This run uses the IHP SG13G2 PDK with a modified .lib file. The gates' delay, capacitance and power values were changed, so the results differ from those of the original IHP SG13G2. The other PDK files (.lef, .gds, wire RC) are unchanged.

### src/rtl/insn_prefetcher.sv
// Instruction prefetcher: sequential fetch PC, redirect/flush, and a DEPTH-entry
// prefetch FIFO in front of a 1-cycle-latency synchronous instruction memory.
// Optional performance counters are compiled in with `define INSN_PREFETCH_PERF_EN.
module insn_prefetcher #(
  parameter int unsigned              LEN_INSN      = 32,
  parameter int unsigned              MEM_INSN_ADDR = 10,
  parameter int unsigned              DEPTH         = 4,
  parameter logic [MEM_INSN_ADDR-1:0] RESET_PC      = '0
) (
  input  logic                     clk,
  input  logic                     rst,
  output logic                     mem_en_o,
  output logic [MEM_INSN_ADDR-1:0] mem_addr_o,
  input  logic [LEN_INSN-1:0]      mem_rdata_i,
  output logic                     insn_valid_o,
  input  logic                     insn_ready_i,
  output logic [LEN_INSN-1:0]      insn_o,
  output logic [MEM_INSN_ADDR-1:0] insn_pc_o,
  input  logic                     redirect_valid_i,
  input  logic [MEM_INSN_ADDR-1:0] redirect_pc_i
`ifdef INSN_PREFETCH_PERF_EN
  ,
  output logic [31:0]              perf_fetched_o,
  output logic [31:0]              perf_flushed_o
`endif
);

  localparam int unsigned PtrW = (DEPTH > 1) ? $clog2(DEPTH) : 1;
  localparam int unsigned CntW = PtrW + 1;
  localparam int unsigned OccW = CntW + 1;

  logic [MEM_INSN_ADDR-1:0] fetch_pc_q, fetch_pc_d;
  logic [MEM_INSN_ADDR-1:0] pc_pipe_q, pc_pipe_d;
  logic                     inflight_q, inflight_d;
  logic                     kill_q, kill_d;
  logic [PtrW-1:0]          wr_ptr_q, wr_ptr_d;
  logic [PtrW-1:0]          rd_ptr_q, rd_ptr_d;
  logic [CntW-1:0]          count_q, count_d;

  logic [LEN_INSN-1:0]      data_q [DEPTH];
  logic [MEM_INSN_ADDR-1:0] pcs_q  [DEPTH];
  logic [LEN_INSN-1:0]      last_insn_q;
  logic [MEM_INSN_ADDR-1:0] last_pc_q;

  logic [OccW-1:0] occupancy;
  logic            issue;
  logic            empty;
  logic            push;
  logic            pop;

  // Issue/handshake decode; a pop in the same cycle does not free a slot for issue.
  always_comb begin
    occupancy    = OccW'(count_q) + OccW'(inflight_q);
    empty        = (count_q == '0);
    issue        = !redirect_valid_i && (occupancy < OccW'(DEPTH));
    mem_en_o     = !rst && issue;
    mem_addr_o   = fetch_pc_q;
    insn_valid_o = !empty && !redirect_valid_i;
    pop          = insn_valid_o && insn_ready_i;
    // A response landing in a redirect cycle belongs to the old stream.
    push         = inflight_q && !kill_q && !redirect_valid_i;
    // Head is read straight from registered storage; when empty show the last head seen.
    insn_o       = empty ? last_insn_q : data_q[rd_ptr_q];
    insn_pc_o    = empty ? last_pc_q   : pcs_q[rd_ptr_q];
  end

  // Next-state for fetch PC, response pipeline and FIFO pointers.
  always_comb begin
    fetch_pc_d = fetch_pc_q;
    pc_pipe_d  = pc_pipe_q;
    inflight_d = issue;
    kill_d     = 1'b0;
    wr_ptr_d   = wr_ptr_q;
    rd_ptr_d   = rd_ptr_q;
    count_d    = count_q;
    if (issue) begin
      fetch_pc_d = fetch_pc_q + 1'b1;
      pc_pipe_d  = fetch_pc_q;
    end
    if (redirect_valid_i) begin
      fetch_pc_d = redirect_pc_i;
      kill_d     = inflight_q;
      wr_ptr_d   = '0;
      rd_ptr_d   = '0;
      count_d    = '0;
    end else begin
      if (push) begin
        wr_ptr_d = wr_ptr_q + 1'b1;
      end
      if (pop) begin
        rd_ptr_d = rd_ptr_q + 1'b1;
      end
      count_d = count_q + CntW'(push) - CntW'(pop);
    end
  end

  // Control state registers.
  always_ff @(posedge clk or posedge rst) begin
    if (rst) begin
      fetch_pc_q <= RESET_PC;
      pc_pipe_q  <= '0;
      inflight_q <= 1'b0;
      kill_q     <= 1'b0;
      wr_ptr_q   <= '0;
      rd_ptr_q   <= '0;
      count_q    <= '0;
    end else begin
      fetch_pc_q <= fetch_pc_d;
      pc_pipe_q  <= pc_pipe_d;
      inflight_q <= inflight_d;
      kill_q     <= kill_d;
      wr_ptr_q   <= wr_ptr_d;
      rd_ptr_q   <= rd_ptr_d;
      count_q    <= count_d;
    end
  end

  // FIFO storage and the hold-last-head registers.
  always_ff @(posedge clk or posedge rst) begin
    if (rst) begin
      for (int i = 0; i < DEPTH; i++) begin
        data_q[i] <= '0;
        pcs_q[i]  <= '0;
      end
      last_insn_q <= '0;
      last_pc_q   <= '0;
    end else begin
      if (push) begin
        data_q[wr_ptr_q] <= mem_rdata_i;
        pcs_q[wr_ptr_q]  <= pc_pipe_q;
      end
      if (!empty) begin
        last_insn_q <= data_q[rd_ptr_q];
        last_pc_q   <= pcs_q[rd_ptr_q];
      end
    end
  end

`ifdef INSN_PREFETCH_PERF_EN
  logic [31:0] perf_fetched_q, perf_fetched_d;
  logic [31:0] perf_flushed_q, perf_flushed_d;
  logic [32:0] fetched_sum;
  logic [32:0] flushed_sum;
  logic        resp_dropped;

  // Saturating counters: accepted pops, and entries/responses thrown away by redirects.
  always_comb begin
    resp_dropped   = inflight_q && (kill_q || redirect_valid_i);
    fetched_sum    = {1'b0, perf_fetched_q} + 33'(pop);
    flushed_sum    = {1'b0, perf_flushed_q} + 33'(resp_dropped)
                   + (redirect_valid_i ? 33'(count_q) : 33'd0);
    perf_fetched_d = fetched_sum[32] ? 32'hFFFF_FFFF : fetched_sum[31:0];
    perf_flushed_d = flushed_sum[32] ? 32'hFFFF_FFFF : flushed_sum[31:0];
  end

  // Performance counter registers.
  always_ff @(posedge clk or posedge rst) begin
    if (rst) begin
      perf_fetched_q <= '0;
      perf_flushed_q <= '0;
    end else begin
      perf_fetched_q <= perf_fetched_d;
      perf_flushed_q <= perf_flushed_d;
    end
  end

  assign perf_fetched_o = perf_fetched_q;
  assign perf_flushed_o = perf_flushed_q;
`endif

endmodule

### config.mk
export PLATFORM = ihp-sg13g2
export DESIGN_NAME = insn_prefetcher
export DESIGN_NICKNAME = d
export VERILOG_FILES = /design/src/rtl/insn_prefetcher.sv
export SDC_FILE = /design/constraint.sdc
export NUM_CORES = 1
export LEC_CHECK = 0
export BUFFER_PORTS_ARGS = -buffer_cell sg13g2_buf_2
export CAP_MARGIN = 25
export CELL_PAD_IN_SITES_DETAIL_PLACEMENT = 1
export CELL_PAD_IN_SITES_GLOBAL_PLACEMENT = 1
export CORE_MARGIN = 20
export CORE_UTILIZATION = 50
export DETAILED_ROUTE_END_ITERATION = 6
export LIB_FILES = /design/modified/sg13g2_stdcell_typ_1p20V_25C.lib
export PLACE_DENSITY_LB_ADDON = 0.1
export SYNTH_ARGS = -nofsm -noshare
export SYNTH_HDL_FRONTEND = slang
export SYNTH_SLANG_ARGS = --single-unit
### constraint.sdc
create_clock -name clk -period 5 [get_ports clk]
set_input_delay 1.5 -clock clk [delete_from_list [all_inputs] [get_ports clk]]
set_output_delay 1.5 -clock clk [all_outputs]
set_load 0.1 [all_outputs]
### ihp-sg13g2_excerpts/config.mk
# Some lines of ihp-sg13g2/config.mk
# A value set with ?= is a default, which the design's own settings replace.
export DONT_USE_CELLS += \
sg13g2_lgcp_1 \
sg13g2_sighold \
sg13g2_slgcp_1 \
sg13g2_dfrbp_2
export IO_PLACER_V ?= Metal2
export IO_PLACER_H ?= Metal3
export MIN_ROUTING_LAYER    ?= Metal2
export MAX_ROUTING_LAYER    ?= Metal5
### ihp-sg13g2_excerpts/tech.lef
# Some lines of ihp-sg13g2/lef/sg13g2_tech.lef
LAYER Metal2
  TYPE ROUTING ;
  DIRECTION VERTICAL ;
  PITCH 0.48 ;
  WIDTH 0.20 ;
END Metal2
LAYER Metal3
  TYPE ROUTING ;
  DIRECTION HORIZONTAL ;
  PITCH 0.42 ;
  WIDTH 0.20 ;
END Metal3
LAYER Metal4
  TYPE ROUTING ;
  DIRECTION VERTICAL ;
  PITCH 0.48 ;
  WIDTH 0.20 ;
END Metal4
LAYER Metal5
  TYPE ROUTING ;
  DIRECTION HORIZONTAL ;
  PITCH 0.42 ;
  WIDTH 0.20 ;
END Metal5
# Some lines of ihp-sg13g2/lef/sg13g2_stdcell.lef
SITE CoreSite
  CLASS CORE ;
  SIZE 0.48 BY 3.78 ;
END CoreSite
### ihp-sg13g2_excerpts/setRC.tcl
# Some lines of ihp-sg13g2/setRC.tcl
# kohm/um and pF/um, for estimates until the routed wires are extracted.
set_layer_rc -layer Metal2 -resistance 2.53519E-03 -capacitance 1.69121E-04
set_layer_rc -layer Metal3 -resistance 1.54329E-03 -capacitance 1.82832E-04
set_layer_rc -layer Metal4 -resistance 6.31424E-04 -capacitance 1.66454E-04
set_layer_rc -layer Metal5 -resistance 6.84051E-04 -capacitance 8.57431E-05
set_wire_rc -signal -resistance 2.07259E-03 -capacitance 1.73072E-04
set_wire_rc -clock -resistance 2.48603E-03 -capacitance 1.44812E-04
### ihp-sg13g2_excerpts/modified/cells.lib
/* Modified .lib (not the original IHP SG13G2 values) */
/* Excerpt of the modified library that the flow read. It holds, for a selection of cell families,
   the type with the most total area after synthesis. Some cells of the worst setup path after
   layout are included. Delay tables are given for some arcs of that path, cut to the rows and
   columns near its slews and loads. Further tables are examples, with their first few index points
   only. Other cells, attributes and tables are omitted. */
/* /design/modified/sg13g2_stdcell_typ_1p20V_25C.lib (modified) */
library (sg13g2_stdcell_typ_1p20V_25C) {
  delay_model : table_lookup;
  capacitive_load_unit (1,pf);
  leakage_power_unit : "1pW";
  time_unit : "1ns";
  voltage_unit : "1V";
  nom_voltage : 1.2;
  power_lut_template (POWER_7x7ds1) {
    variable_1 : input_transition_time;
    variable_2 : total_output_net_capacitance;
  }
  lu_table_template (TIMING_DELAY_7x7ds1) {
    variable_1 : input_net_transition;
    variable_2 : total_output_net_capacitance;
  }
  power_lut_template (passive_POWER_7x1ds1) {
    variable_1 : input_transition_time;
  }
  cell (sg13g2_a21oi_1) {
    area : 9.072;
    cell_leakage_power : 136.228;
    pin (Y) {
      direction : "output";
      function : "!((A1*A2)+B1)";
      timing () {
        related_pin : "A1";
        timing_sense : negative_unate;
        timing_type : combinational;
        cell_rise (TIMING_DELAY_7x7ds1) {
          index_1 ("0.0186, 0.0966, 0.174");
          index_2 ("0.001, 0.0234, 0.039");
          values ( \
            "0.0243933, 0.0929256, 0.139743", \
            "0.0377769, 0.109804, 0.156842", \
            "0.045103, 0.123995, 0.171631" \
          );
        }
      }
    }
    pin (A1) {
      direction : "input";
      capacitance : 0.00328517;
    }
    pin (A2) {
      direction : "input";
      capacitance : 0.00332394;
    }
    pin (B1) {
      direction : "input";
      capacitance : 0.00313734;
    }
  }
  cell (sg13g2_and4_1) {
    area : 14.5152;
    cell_leakage_power : 199.001;
    pin (X) {
      direction : "output";
      function : "(A*B*C*D)";
      timing () {
        related_pin : "A";
        timing_sense : positive_unate;
        timing_type : combinational;
        cell_rise (TIMING_DELAY_7x7ds1) {
          index_1 ("0.0186, 0.0966, 0.174");
          index_2 ("0.001, 0.0234");
          values ( \
            "0.0648563, 0.11209", \
            "0.0820002, 0.129625", \
            "0.0960022, 0.14415" \
          );
        }
      }
    }
    pin (A) {
      direction : "input";
      capacitance : 0.00251196;
    }
    pin (B) {
      direction : "input";
      capacitance : 0.00264554;
    }
    pin (C) {
      direction : "input";
      capacitance : 0.00264066;
    }
    pin (D) {
      direction : "input";
      capacitance : 0.0026491;
    }
  }
  cell (sg13g2_buf_2) {
    area : 9.072;
    pin (X) {
      direction : "output";
      function : "A";
      timing () {
        related_pin : "A";
        timing_sense : positive_unate;
        timing_type : combinational;
        cell_rise (TIMING_DELAY_7x7ds1) {
          index_1 ("0.0186, 0.0966");
          index_2 ("0.078, 0.1296");
          values ( \
            "0.151271, 0.215307", \
            "0.185512, 0.249503" \
          );
        }
        cell_fall (TIMING_DELAY_7x7ds1) {
          index_1 ("0.0186, 0.0966");
          index_2 ("0.001, 0.0468, 0.078");
          values ( \
            "0.0543325, 0.109086, 0.140358", \
            "0.0866225, 0.142533, 0.173881" \
          );
        }
      }
    }
    pin (A) {
      direction : "input";
      capacitance : 0.0024883;
    }
  }
  cell (sg13g2_buf_8) {
    area : 23.5872;
    cell_leakage_power : 858.936;
    pin (X) {
      direction : "output";
      function : "A";
      internal_power () {
        related_pin : "A";
        rise_power (POWER_7x7ds1) {
          index_1 ("0.0186, 0.0966, 0.174");
          index_2 ("0.001, 0.1872");
          values ( \
            "0.0439181, 0.048941", \
            "0.043053, 0.0465286", \
            "0.0435936, 0.0458012" \
          );
        }
      }
    }
    pin (A) {
      direction : "input";
      capacitance : 0.00813749;
    }
  }
  cell (sg13g2_dfrbpq_1) {
    area : 48.9888;
    cell_leakage_power : 515.621;
    pin (Q) {
      direction : "output";
      function : "IQ";
      timing () {
        related_pin : "CLK";
        timing_sense : non_unate;
        timing_type : rising_edge;
        cell_rise (TIMING_DELAY_7x7ds1) {
          index_1 ("0.0186, 0.0966, 0.174");
          index_2 ("0.001, 0.0234, 0.039");
          values ( \
            "0.118797, 0.168383, 0.201303", \
            "0.147351, 0.197374, 0.230382", \
            "0.16686, 0.21679, 0.24979" \
          );
        }
      }
    }
    pin (CLK) {
      direction : "input";
      capacitance : 0.00224344;
      internal_power () {
        rise_power (passive_POWER_7x1ds1) {
          index_1 ("0.0186, 0.0966, 0.174");
          values ( \
            "0.0130352, 0.0125794, 0.0126105" \
          );
        }
      }
    }
    pin (D) {
      direction : "input";
      capacitance : 0.00114989;
    }
    pin (RESET_B) {
      direction : "input";
      capacitance : 0.00412019;
    }
    ff (IQ,IQN) {
      clear : "RESET_B'";
      clocked_on : "CLK";
      next_state : "D";
    }
  }
  cell (sg13g2_inv_1) {
    area : 5.4432;
    cell_leakage_power : 47.2524;
    pin (Y) {
      direction : "output";
      function : "!(A)";
      timing () {
        related_pin : "A";
        timing_sense : negative_unate;
        timing_type : combinational;
        cell_rise (TIMING_DELAY_7x7ds1) {
          index_1 ("0.0186, 0.0966, 0.174");
          index_2 ("0.001, 0.0234");
          values ( \
            "0.0180969, 0.0747093", \
            "0.0350534, 0.112094", \
            "0.0435242, 0.141706" \
          );
        }
      }
    }
    pin (A) {
      direction : "input";
      capacitance : 0.0031542;
    }
  }
  cell (sg13g2_mux2_1) {
    area : 18.144;
    cell_leakage_power : 278.363;
    pin (X) {
      direction : "output";
      function : "(!S*A0)+(S*A1)";
      timing () {
        related_pin : "A0";
        timing_sense : positive_unate;
        timing_type : combinational;
        cell_rise (TIMING_DELAY_7x7ds1) {
          index_1 ("0.0186, 0.0966, 0.174");
          index_2 ("0.001, 0.0234");
          values ( \
            "0.0396589, 0.0751092", \
            "0.0574862, 0.0931036", \
            "0.0696176, 0.105683" \
          );
        }
      }
      internal_power () {
        related_pin : "S";
        rise_power (POWER_7x7ds1) {
          index_1 ("0.0186, 0.0966, 0.174");
          index_2 ("0.001, 0.0234, 0.039");
          values ( \
            "0.0087137, 0.00907908, 0.00910548", \
            "0.00862601, 0.00897286, 0.00902892", \
            "0.00859606, 0.00887494, 0.00893408" \
          );
        }
      }
    }
    pin (A0) {
      direction : "input";
      capacitance : 0.00272494;
    }
    pin (A1) {
      direction : "input";
      capacitance : 0.00282692;
    }
    pin (S) {
      direction : "input";
      capacitance : 0.0049493;
    }
  }
  cell (sg13g2_nand2_1) {
    area : 7.2576;
    cell_leakage_power : 82.8705;
    pin (Y) {
      direction : "output";
      function : "!(A*B)";
    }
    pin (A) {
      direction : "input";
      capacitance : 0.00274163;
    }
    pin (B) {
      direction : "input";
      capacitance : 0.00282921;
    }
  }
  cell (sg13g2_nand2b_2) {
    area : 14.5152;
    pin (Y) {
      direction : "output";
      function : "!(!A_N*B)";
      timing () {
        related_pin : "A_N";
        timing_sense : positive_unate;
        timing_type : combinational;
        cell_fall (TIMING_DELAY_7x7ds1) {
          index_1 ("0.0186, 0.0966");
          index_2 ("0.001, 0.0468");
          values ( \
            "0.0614759, 0.13741", \
            "0.0893425, 0.165441" \
          );
        }
      }
    }
    pin (A_N) {
      direction : "input";
      capacitance : 0.0020897;
    }
    pin (B) {
      direction : "input";
      capacitance : 0.00533488;
    }
  }
  cell (sg13g2_nor2_1) {
    area : 7.2576;
    pin (Y) {
      direction : "output";
      function : "!(A+B)";
      timing () {
        related_pin : "B";
        timing_sense : negative_unate;
        timing_type : combinational;
        cell_rise (TIMING_DELAY_7x7ds1) {
          index_1 ("0.0186, 0.0966");
          index_2 ("0.001, 0.0234, 0.039");
          values ( \
            "0.0191396, 0.0906574, 0.139308", \
            "0.0314919, 0.109722, 0.158426" \
          );
        }
      }
    }
    pin (A) {
      direction : "input";
      capacitance : 0.00325353;
    }
    pin (B) {
      direction : "input";
      capacitance : 0.00312339;
    }
  }
  cell (sg13g2_nor4_1) {
    area : 10.8864;
    cell_leakage_power : 69.8333;
    pin (Y) {
      direction : "output";
      function : "!(A+B+C+D)";
    }
    pin (A) {
      direction : "input";
      capacitance : 0.00319582;
    }
    pin (B) {
      direction : "input";
      capacitance : 0.00321321;
    }
    pin (C) {
      direction : "input";
      capacitance : 0.00318039;
    }
    pin (D) {
      direction : "input";
      capacitance : 0.00303087;
    }
  }
  cell (sg13g2_o21ai_1) {
    area : 9.072;
    cell_leakage_power : 78.5168;
    pin (Y) {
      direction : "output";
      function : "!((A1+A2)*B1)";
      timing () {
        related_pin : "A1";
        timing_sense : negative_unate;
        timing_type : combinational;
        cell_rise (TIMING_DELAY_7x7ds1) {
          index_1 ("0.0186, 0.0966");
          index_2 ("0.001, 0.0234, 0.039");
          values ( \
            "0.0541416, 0.181138, 0.268097", \
            "0.0772321, 0.207386, 0.294574" \
          );
        }
      }
    }
    pin (A1) {
      direction : "input";
      capacitance : 0.0028321;
    }
    pin (A2) {
      direction : "input";
      capacitance : 0.0028061;
    }
    pin (B1) {
      direction : "input";
      capacitance : 0.00269609;
    }
  }
  cell (sg13g2_or4_1) {
    area : 14.5152;
    cell_leakage_power : 90.5996;
    pin (X) {
      direction : "output";
      function : "(A+B+C+D)";
      timing () {
        related_pin : "A";
        timing_sense : positive_unate;
        timing_type : combinational;
        cell_rise (TIMING_DELAY_7x7ds1) {
          index_1 ("0.0186, 0.0966");
          index_2 ("0.001, 0.0234");
          values ( \
            "0.0574175, 0.116612", \
            "0.0940355, 0.1531" \
          );
        }
      }
    }
    pin (A) {
      direction : "input";
      capacitance : 0.00232906;
    }
    pin (B) {
      direction : "input";
      capacitance : 0.00224744;
    }
    pin (C) {
      direction : "input";
      capacitance : 0.00221795;
    }
    pin (D) {
      direction : "input";
      capacitance : 0.00214406;
    }
  }
  cell (sg13g2_xnor2_1) {
    area : 14.5152;
    cell_leakage_power : 120.756;
    pin (Y) {
      direction : "output";
      function : "!(A^B)";
      timing () {
        related_pin : "A";
        timing_sense : non_unate;
        timing_type : combinational;
        cell_rise (TIMING_DELAY_7x7ds1) {
          index_1 ("0.0186, 0.0966");
          index_2 ("0.001, 0.0234, 0.039");
          values ( \
            "0.041885, 0.14354, 0.212787", \
            "0.0630921, 0.168309, 0.237837" \
          );
        }
      }
    }
    pin (A) {
      direction : "input";
      capacitance : 0.00590288;
    }
    pin (B) {
      direction : "input";
      capacitance : 0.00534273;
    }
  }
}
(results with the modified .lib)
Yosys cells after proc, flatten, opt, wreduce, memory -nomap -nowiden

Cells that the tools add are included.

Input bits: 46
Flip-flop bits (word level): 239

Reduce and logical (&&, ||, !) cells: 15
Add/subtract/negate cells: 6
Bitwise logic cells: 2
Multiplexer cells: 22
$lt $le $gt $ge: 4

Operators with widths:

| kind                  | number |
|---|---|
| $bwmux 128            | 1 |
| $mux 32               | 4 |
| $bmux 32 s2           | 1 |
| $demux 32 s2          | 1 |
| $mux 10               | 6 |
| $bwmux 40             | 1 |
| $bmux 10 s2           | 1 |
| $demux 10 s2          | 1 |
| $add 10x1->10 const B | 1 |
| $mux 2                | 4 |
| $logic_and 1x1->1     | 7 |
| $ge 3x3->1 const B    | 2 |
| $not 2->3             | 2 |
| $reduce_bool 2->1     | 3 |
| $add 2x1->2 const B   | 2 |
| $add 3x1->4           | 1 |
| $logic_not 1->1       | 4 |
| $lt 4x3->1 const B    | 1 |
| $add 3x1->3           | 1 |
| $logic_not 3->1       | 1 |
| $lt 3x1->1 const B    | 1 |
| $mux 3                | 1 |
| $sub 3x1->3           | 1 |
| $mux 1                | 1 |

Longest topological paths before layout

Word-level depth: 6
Depth in mapped cells: 7
Depth with buffers taken out: 4

Worst setup path before layout

No wires, ideal clock.

Path type: input -> output
Start: input port redirect_valid_i
End: output port mem_en_o
Data required time: 3.500 ns
Data arrival time: 2.074 ns
Slack: 1.426 ns
Cell stages on the path: 4
Cell sequence: buf_4 nand2b_2 buf_4 nor2_1

Word-level cells in the longest chain between the ends: 3

Ends and longest elaborated chain:

| item              | line | RTL |
|---|---|---|
| start, declared   | 19   | `input logic redirect_valid_i,` |
| $logic_not 1->1   | 55   | `issue = !redirect_valid_i && (occupancy < OccW'(DEPTH));` |
| $logic_and 1x1->1 | 55   |  |
| $logic_and 1x1->1 | 56   | `mem_en_o = !rst && issue;` |
| end, declared     | 12   | `output logic mem_en_o,` |

No other way between the ends.

Final worst setup path

Same ends and word-level chain as after synthesis.

The excerpt's cells in the synthesized netlist

Instances and area:

| cell             | number | area of all instances (um^2) |
|---|---|---|
| dfrbpq_1         | 239    | 11708.3 |
| mux2_1           | 220    | 3991.7 |
| buf_8            | 18     | 424.6 |
| xnor2_1          | 11     | 159.7 |
| buf_2            | 13     | 117.9 |
| o21ai_1          | 10     | 90.7 |
| nand2_1          | 12     | 87.1 |
| nor4_1           | 8      | 87.1 |
| nor2_1           | 11     | 79.8 |
| and4_1           | 3      | 43.5 |
| a21oi_1          | 4      | 36.3 |
| inv_1            | 6      | 32.7 |
| nand2b_2         | 2      | 29.0 |
| or4_1            | 1      | 14.5 |
| other types (16) | 87     | 2081.1 |
| all cells        | 645    | 18984.0 |

Slew, load and delay along the final worst setup path

With extracted wires. A load is pins plus wire; the timer also models wire resistance, so a delay can differ from the table's value at that load.

Path type: input -> output
Arrival at the input port: 1.5000 ns

Arcs:

| cell     | arc      | transitions  | wire delay to the input (ns) | slew at the input (ns) | load (pF) | cell delay (ns) |
|---|---|---|---|---|---|---|
| buf_2    | A -> X   | fall -> fall | 0.0000                       | 0.0001                 | 0.0335    | 0.0848 |
| nand2b_2 | A_N -> Y | fall -> fall | 0.0004                       | 0.0559                 | 0.0310    | 0.1244 |
| nor2_1   | B -> Y   | fall -> rise | 0.0005                       | 0.0806                 | 0.0047    | 0.0417 |
| buf_2    | A -> X   | rise -> rise | 0.0000                       | 0.0359                 | 0.1029    | 0.1887 |

Data arrival time: 1.9421 ns
Data required time: 3.5000 ns
Slack: 1.5579 ns

(results with the modified .lib)
==> flow_summary.yaml <==
drt:
  final_antenna_net_count: 0
  first_iter_violations: 218
  drt-vias-per-instance: 7.028
  detail_route.wl_per_cell_microns: 40.08
  dr_total_vias: 5798
  drc: 0
  detail_route.wirelength_microns: 33060
  dr.pass1.iters: 4
sta:
  fanout_violations: 0
  timing.max_slew.rel_slack_pct: 73.77
  setup-tns-final_ns: 0
  timing.final.crit_period_ns: 3.442
  fmax_mhz: 290.5
  timing.final.hold_violations: 0
  fin_worst_skew_ns: 0.004103
  finalCritPeriodShare_pct: 68.84
  worstMarginPinSlew_ns: 0.6576
  finalMaxSlewViolations: 0
  worst_hold_slack_ns: 0.2052
  report.final.setup_viol: 0
  unrepaired_setup_endpoints_after_global_routing: "false"
cells_and_area:
  most_common_cell_after_layout_fill_and_taps_aside: "sg13g2_dfrbpq_1"
  number_of_antenna_repair_diodes: 0
  fin_nets: 870
  finalNonFillerCells: 825
  post_route_cells_drive_above_1_share_pct: 17.45
  area_growth_syn_to_layout_pct: 13.02
  utilization_pct: 58.40
  most-common-layout-cells: "sg13g2_dfrbpq_1, sg13g2_mux2_1, sg13g2_buf_2, sg13g2_buf_1, sg13g2_mux4_1"
  nFillCells: 1934
yosys:
  synth_top_cell_area_share_pct: 61.67
  post_synthesis_sequential_element_count: 239
  post_synth.cell_area_avg_sq_um: 29.43
  synth_cell_type_count: 30
  synth_largest_area_cell: "sg13g2_dfrbpq_1"
  synthCells: 645
  netlist_area_sq_um: 18980
  syn_nets: 691
  synth_top_cells_by_area: "sg13g2_dfrbpq_1, sg13g2_mux2_1, sg13g2_mux4_1"
  synth_seq_area_share_pct: 61.67
  synth_warnings: 1
clocking:
  cts_made_buffers: 39
  cts_tree: "built"
  post-cts-setup-buffer-count: 0
  clk-insertion-delay-late_ns: 0.25
  cts_htree_levels: 3
  clock_transition_at_the_register_clock_pins_on_the_worst_setup_and_hold_paths_after_cts_ns: 0.02
  postCtsHoldBufs: 0
  cts.sinks: 239
  clk_root_buffer_cell: "sg13g2_buf_8"
  clock_tree.buffer_depth: 3
  post_cts.resized_instances: 0
setup_path:
  timing.critical_path.arrival_ns: 1.94
  setup.worst_path.end_class: "output pin"
  cp_max_fo: 7
  crit_required_ns: 3.50
  worst_setup_path_start_kind: "input pin"
  path_class: "in2out"
floorplan:
  tapcell.inserted: 0
  core_area_sq_um: 36740
  rows: 50
  fp.dieArea_sq_um: 55160
  die_y_microns: 234.9
  io_pins: 100
  fp.dieW_microns: 234.9
  initial_utilization_pct: 51.67
power:
  finalPower_mw: 7.616
  peak_supply_drop_mv: 4.350
  power.leakage_nw: 1270
  power_dens_cells_nw_per_um2: 355.0
global_routing:
  grt_first_pass_wirelength_microns: 50930
  grt_antenna_before_repair: 0
  grt_use_total_pct: 7.943
  grt_max_degree: 9
  first_global_vias: 6743
  grt.overflow.total: 0
place:
  detailed_place_hpwl_microns: 23970
  gpl.final_weighted_congestion: 0.5256
  buffer_ports.inserted: 99
  placed_cells_incl_taps: 783
job:
  max_cap_violations: 0
min_path:
  hold_path.class: "reg2reg"
status:
  status: "finished, final reports clean"
## cell usage after synthesis, drive strengths merged
cell and number:
a21o 1, a21oi 4, a221oi 1, a22oi 1, and2 2, and3 1
and4 3, buf 48, dfrbpq 239, inv 7, mux2 220, mux4 42
nand2 12, nand2b 6, nand3 4, nand3b 3, nand4 2, nor2 11
nor2b 3, nor3 3, nor4 8, o21ai 10, or4 1, xnor2 11
xor2 2
## layout make-up
cell class | instances | area (sq um) | share of cell area [%]
sequential | 239 | 11710 | 54.57
multi-input combinational | 351 | 6505 | 30.32
clock buffer | 42 | 1673 | 7.797
timing repair buffer | 186 | 1530 | 7.129
inverter | 7 | 39.92 | 0.1860
## power by group
| part | internal [mW] | switching (mW) | total (mW) |
|---|---|---|---|
| logic | 0.596 | 1.09 | 1.69 |
| registers | 3.97 | 0.185 | 4.15 |
| clock network | 1.27 | 0.507 | 1.77 |
| total | 5.83 | 1.79 | 7.62 |
## final timing paths
check,from,endpoint,slack (ns),cells past startpoint
setup / recovery,redirect_valid_i,mem_en_o,1.56,4
hold / removal,last_insn_q[4],last_insn_q[4],0.21,1
setup reg to reg,kill_q,data_q[36],3.48,5
hold reg to reg,last_insn_q[4],last_insn_q[4],0.21,1
max in group asynchronous,rst,data_q[110],2.48,8
min in group asynchronous,rst,wr_ptr_q[1],1.57,2
## layer usage
layer	GRT usage, %	vias to the layer above	routed length (microns)
Metal3	13.32	16	15530
Metal4	0	0	144
Metal5	0	-	0
Metal2	19.03	2817	17390
Metal1	-	2965	-
## critical path, stage by stage
cell             delay (ns)
sg13g2_buf_2           0.08
sg13g2_nand2b_2        0.12
sg13g2_nor2_1          0.04
sg13g2_buf_2           0.19
## state kept, by name, indices dropped and copies added, names as in the netlist
register     cells
kill_q           1
inflight_q       1
count_q          3
data_q         128
rd_ptr_q         2
pcs_q           40
mem_addr_o      10
wr_ptr_q         2
last_insn_q     32
pc_pipe_q       10
last_pc_q       10
## logic make-up (layout without fill, tap and decap cells)
logic type	count (synthesis)	after routing	synth area share [%]
xor gates and xnor gates	13	13	0.9940
and+or+nand+nor	59	59	2.944
AOI/OAI and AO/OA	17	17	0.8695
DFF	239	239	61.67
buffers and inverters	55	235	4.062
muxes	262	262	29.46
## per-stage QoR
stage | setup WS (ns) | area, sq um
floorplan | 0.5644 | 18980
global placement | 1.557 | 19780
detailed placement | 1.547 | 19780
CTS | 1.542 | 21460
global route | 1.530 | 21460
finish | 1.558 | 21460
Power figures use the tool's default switching activity.
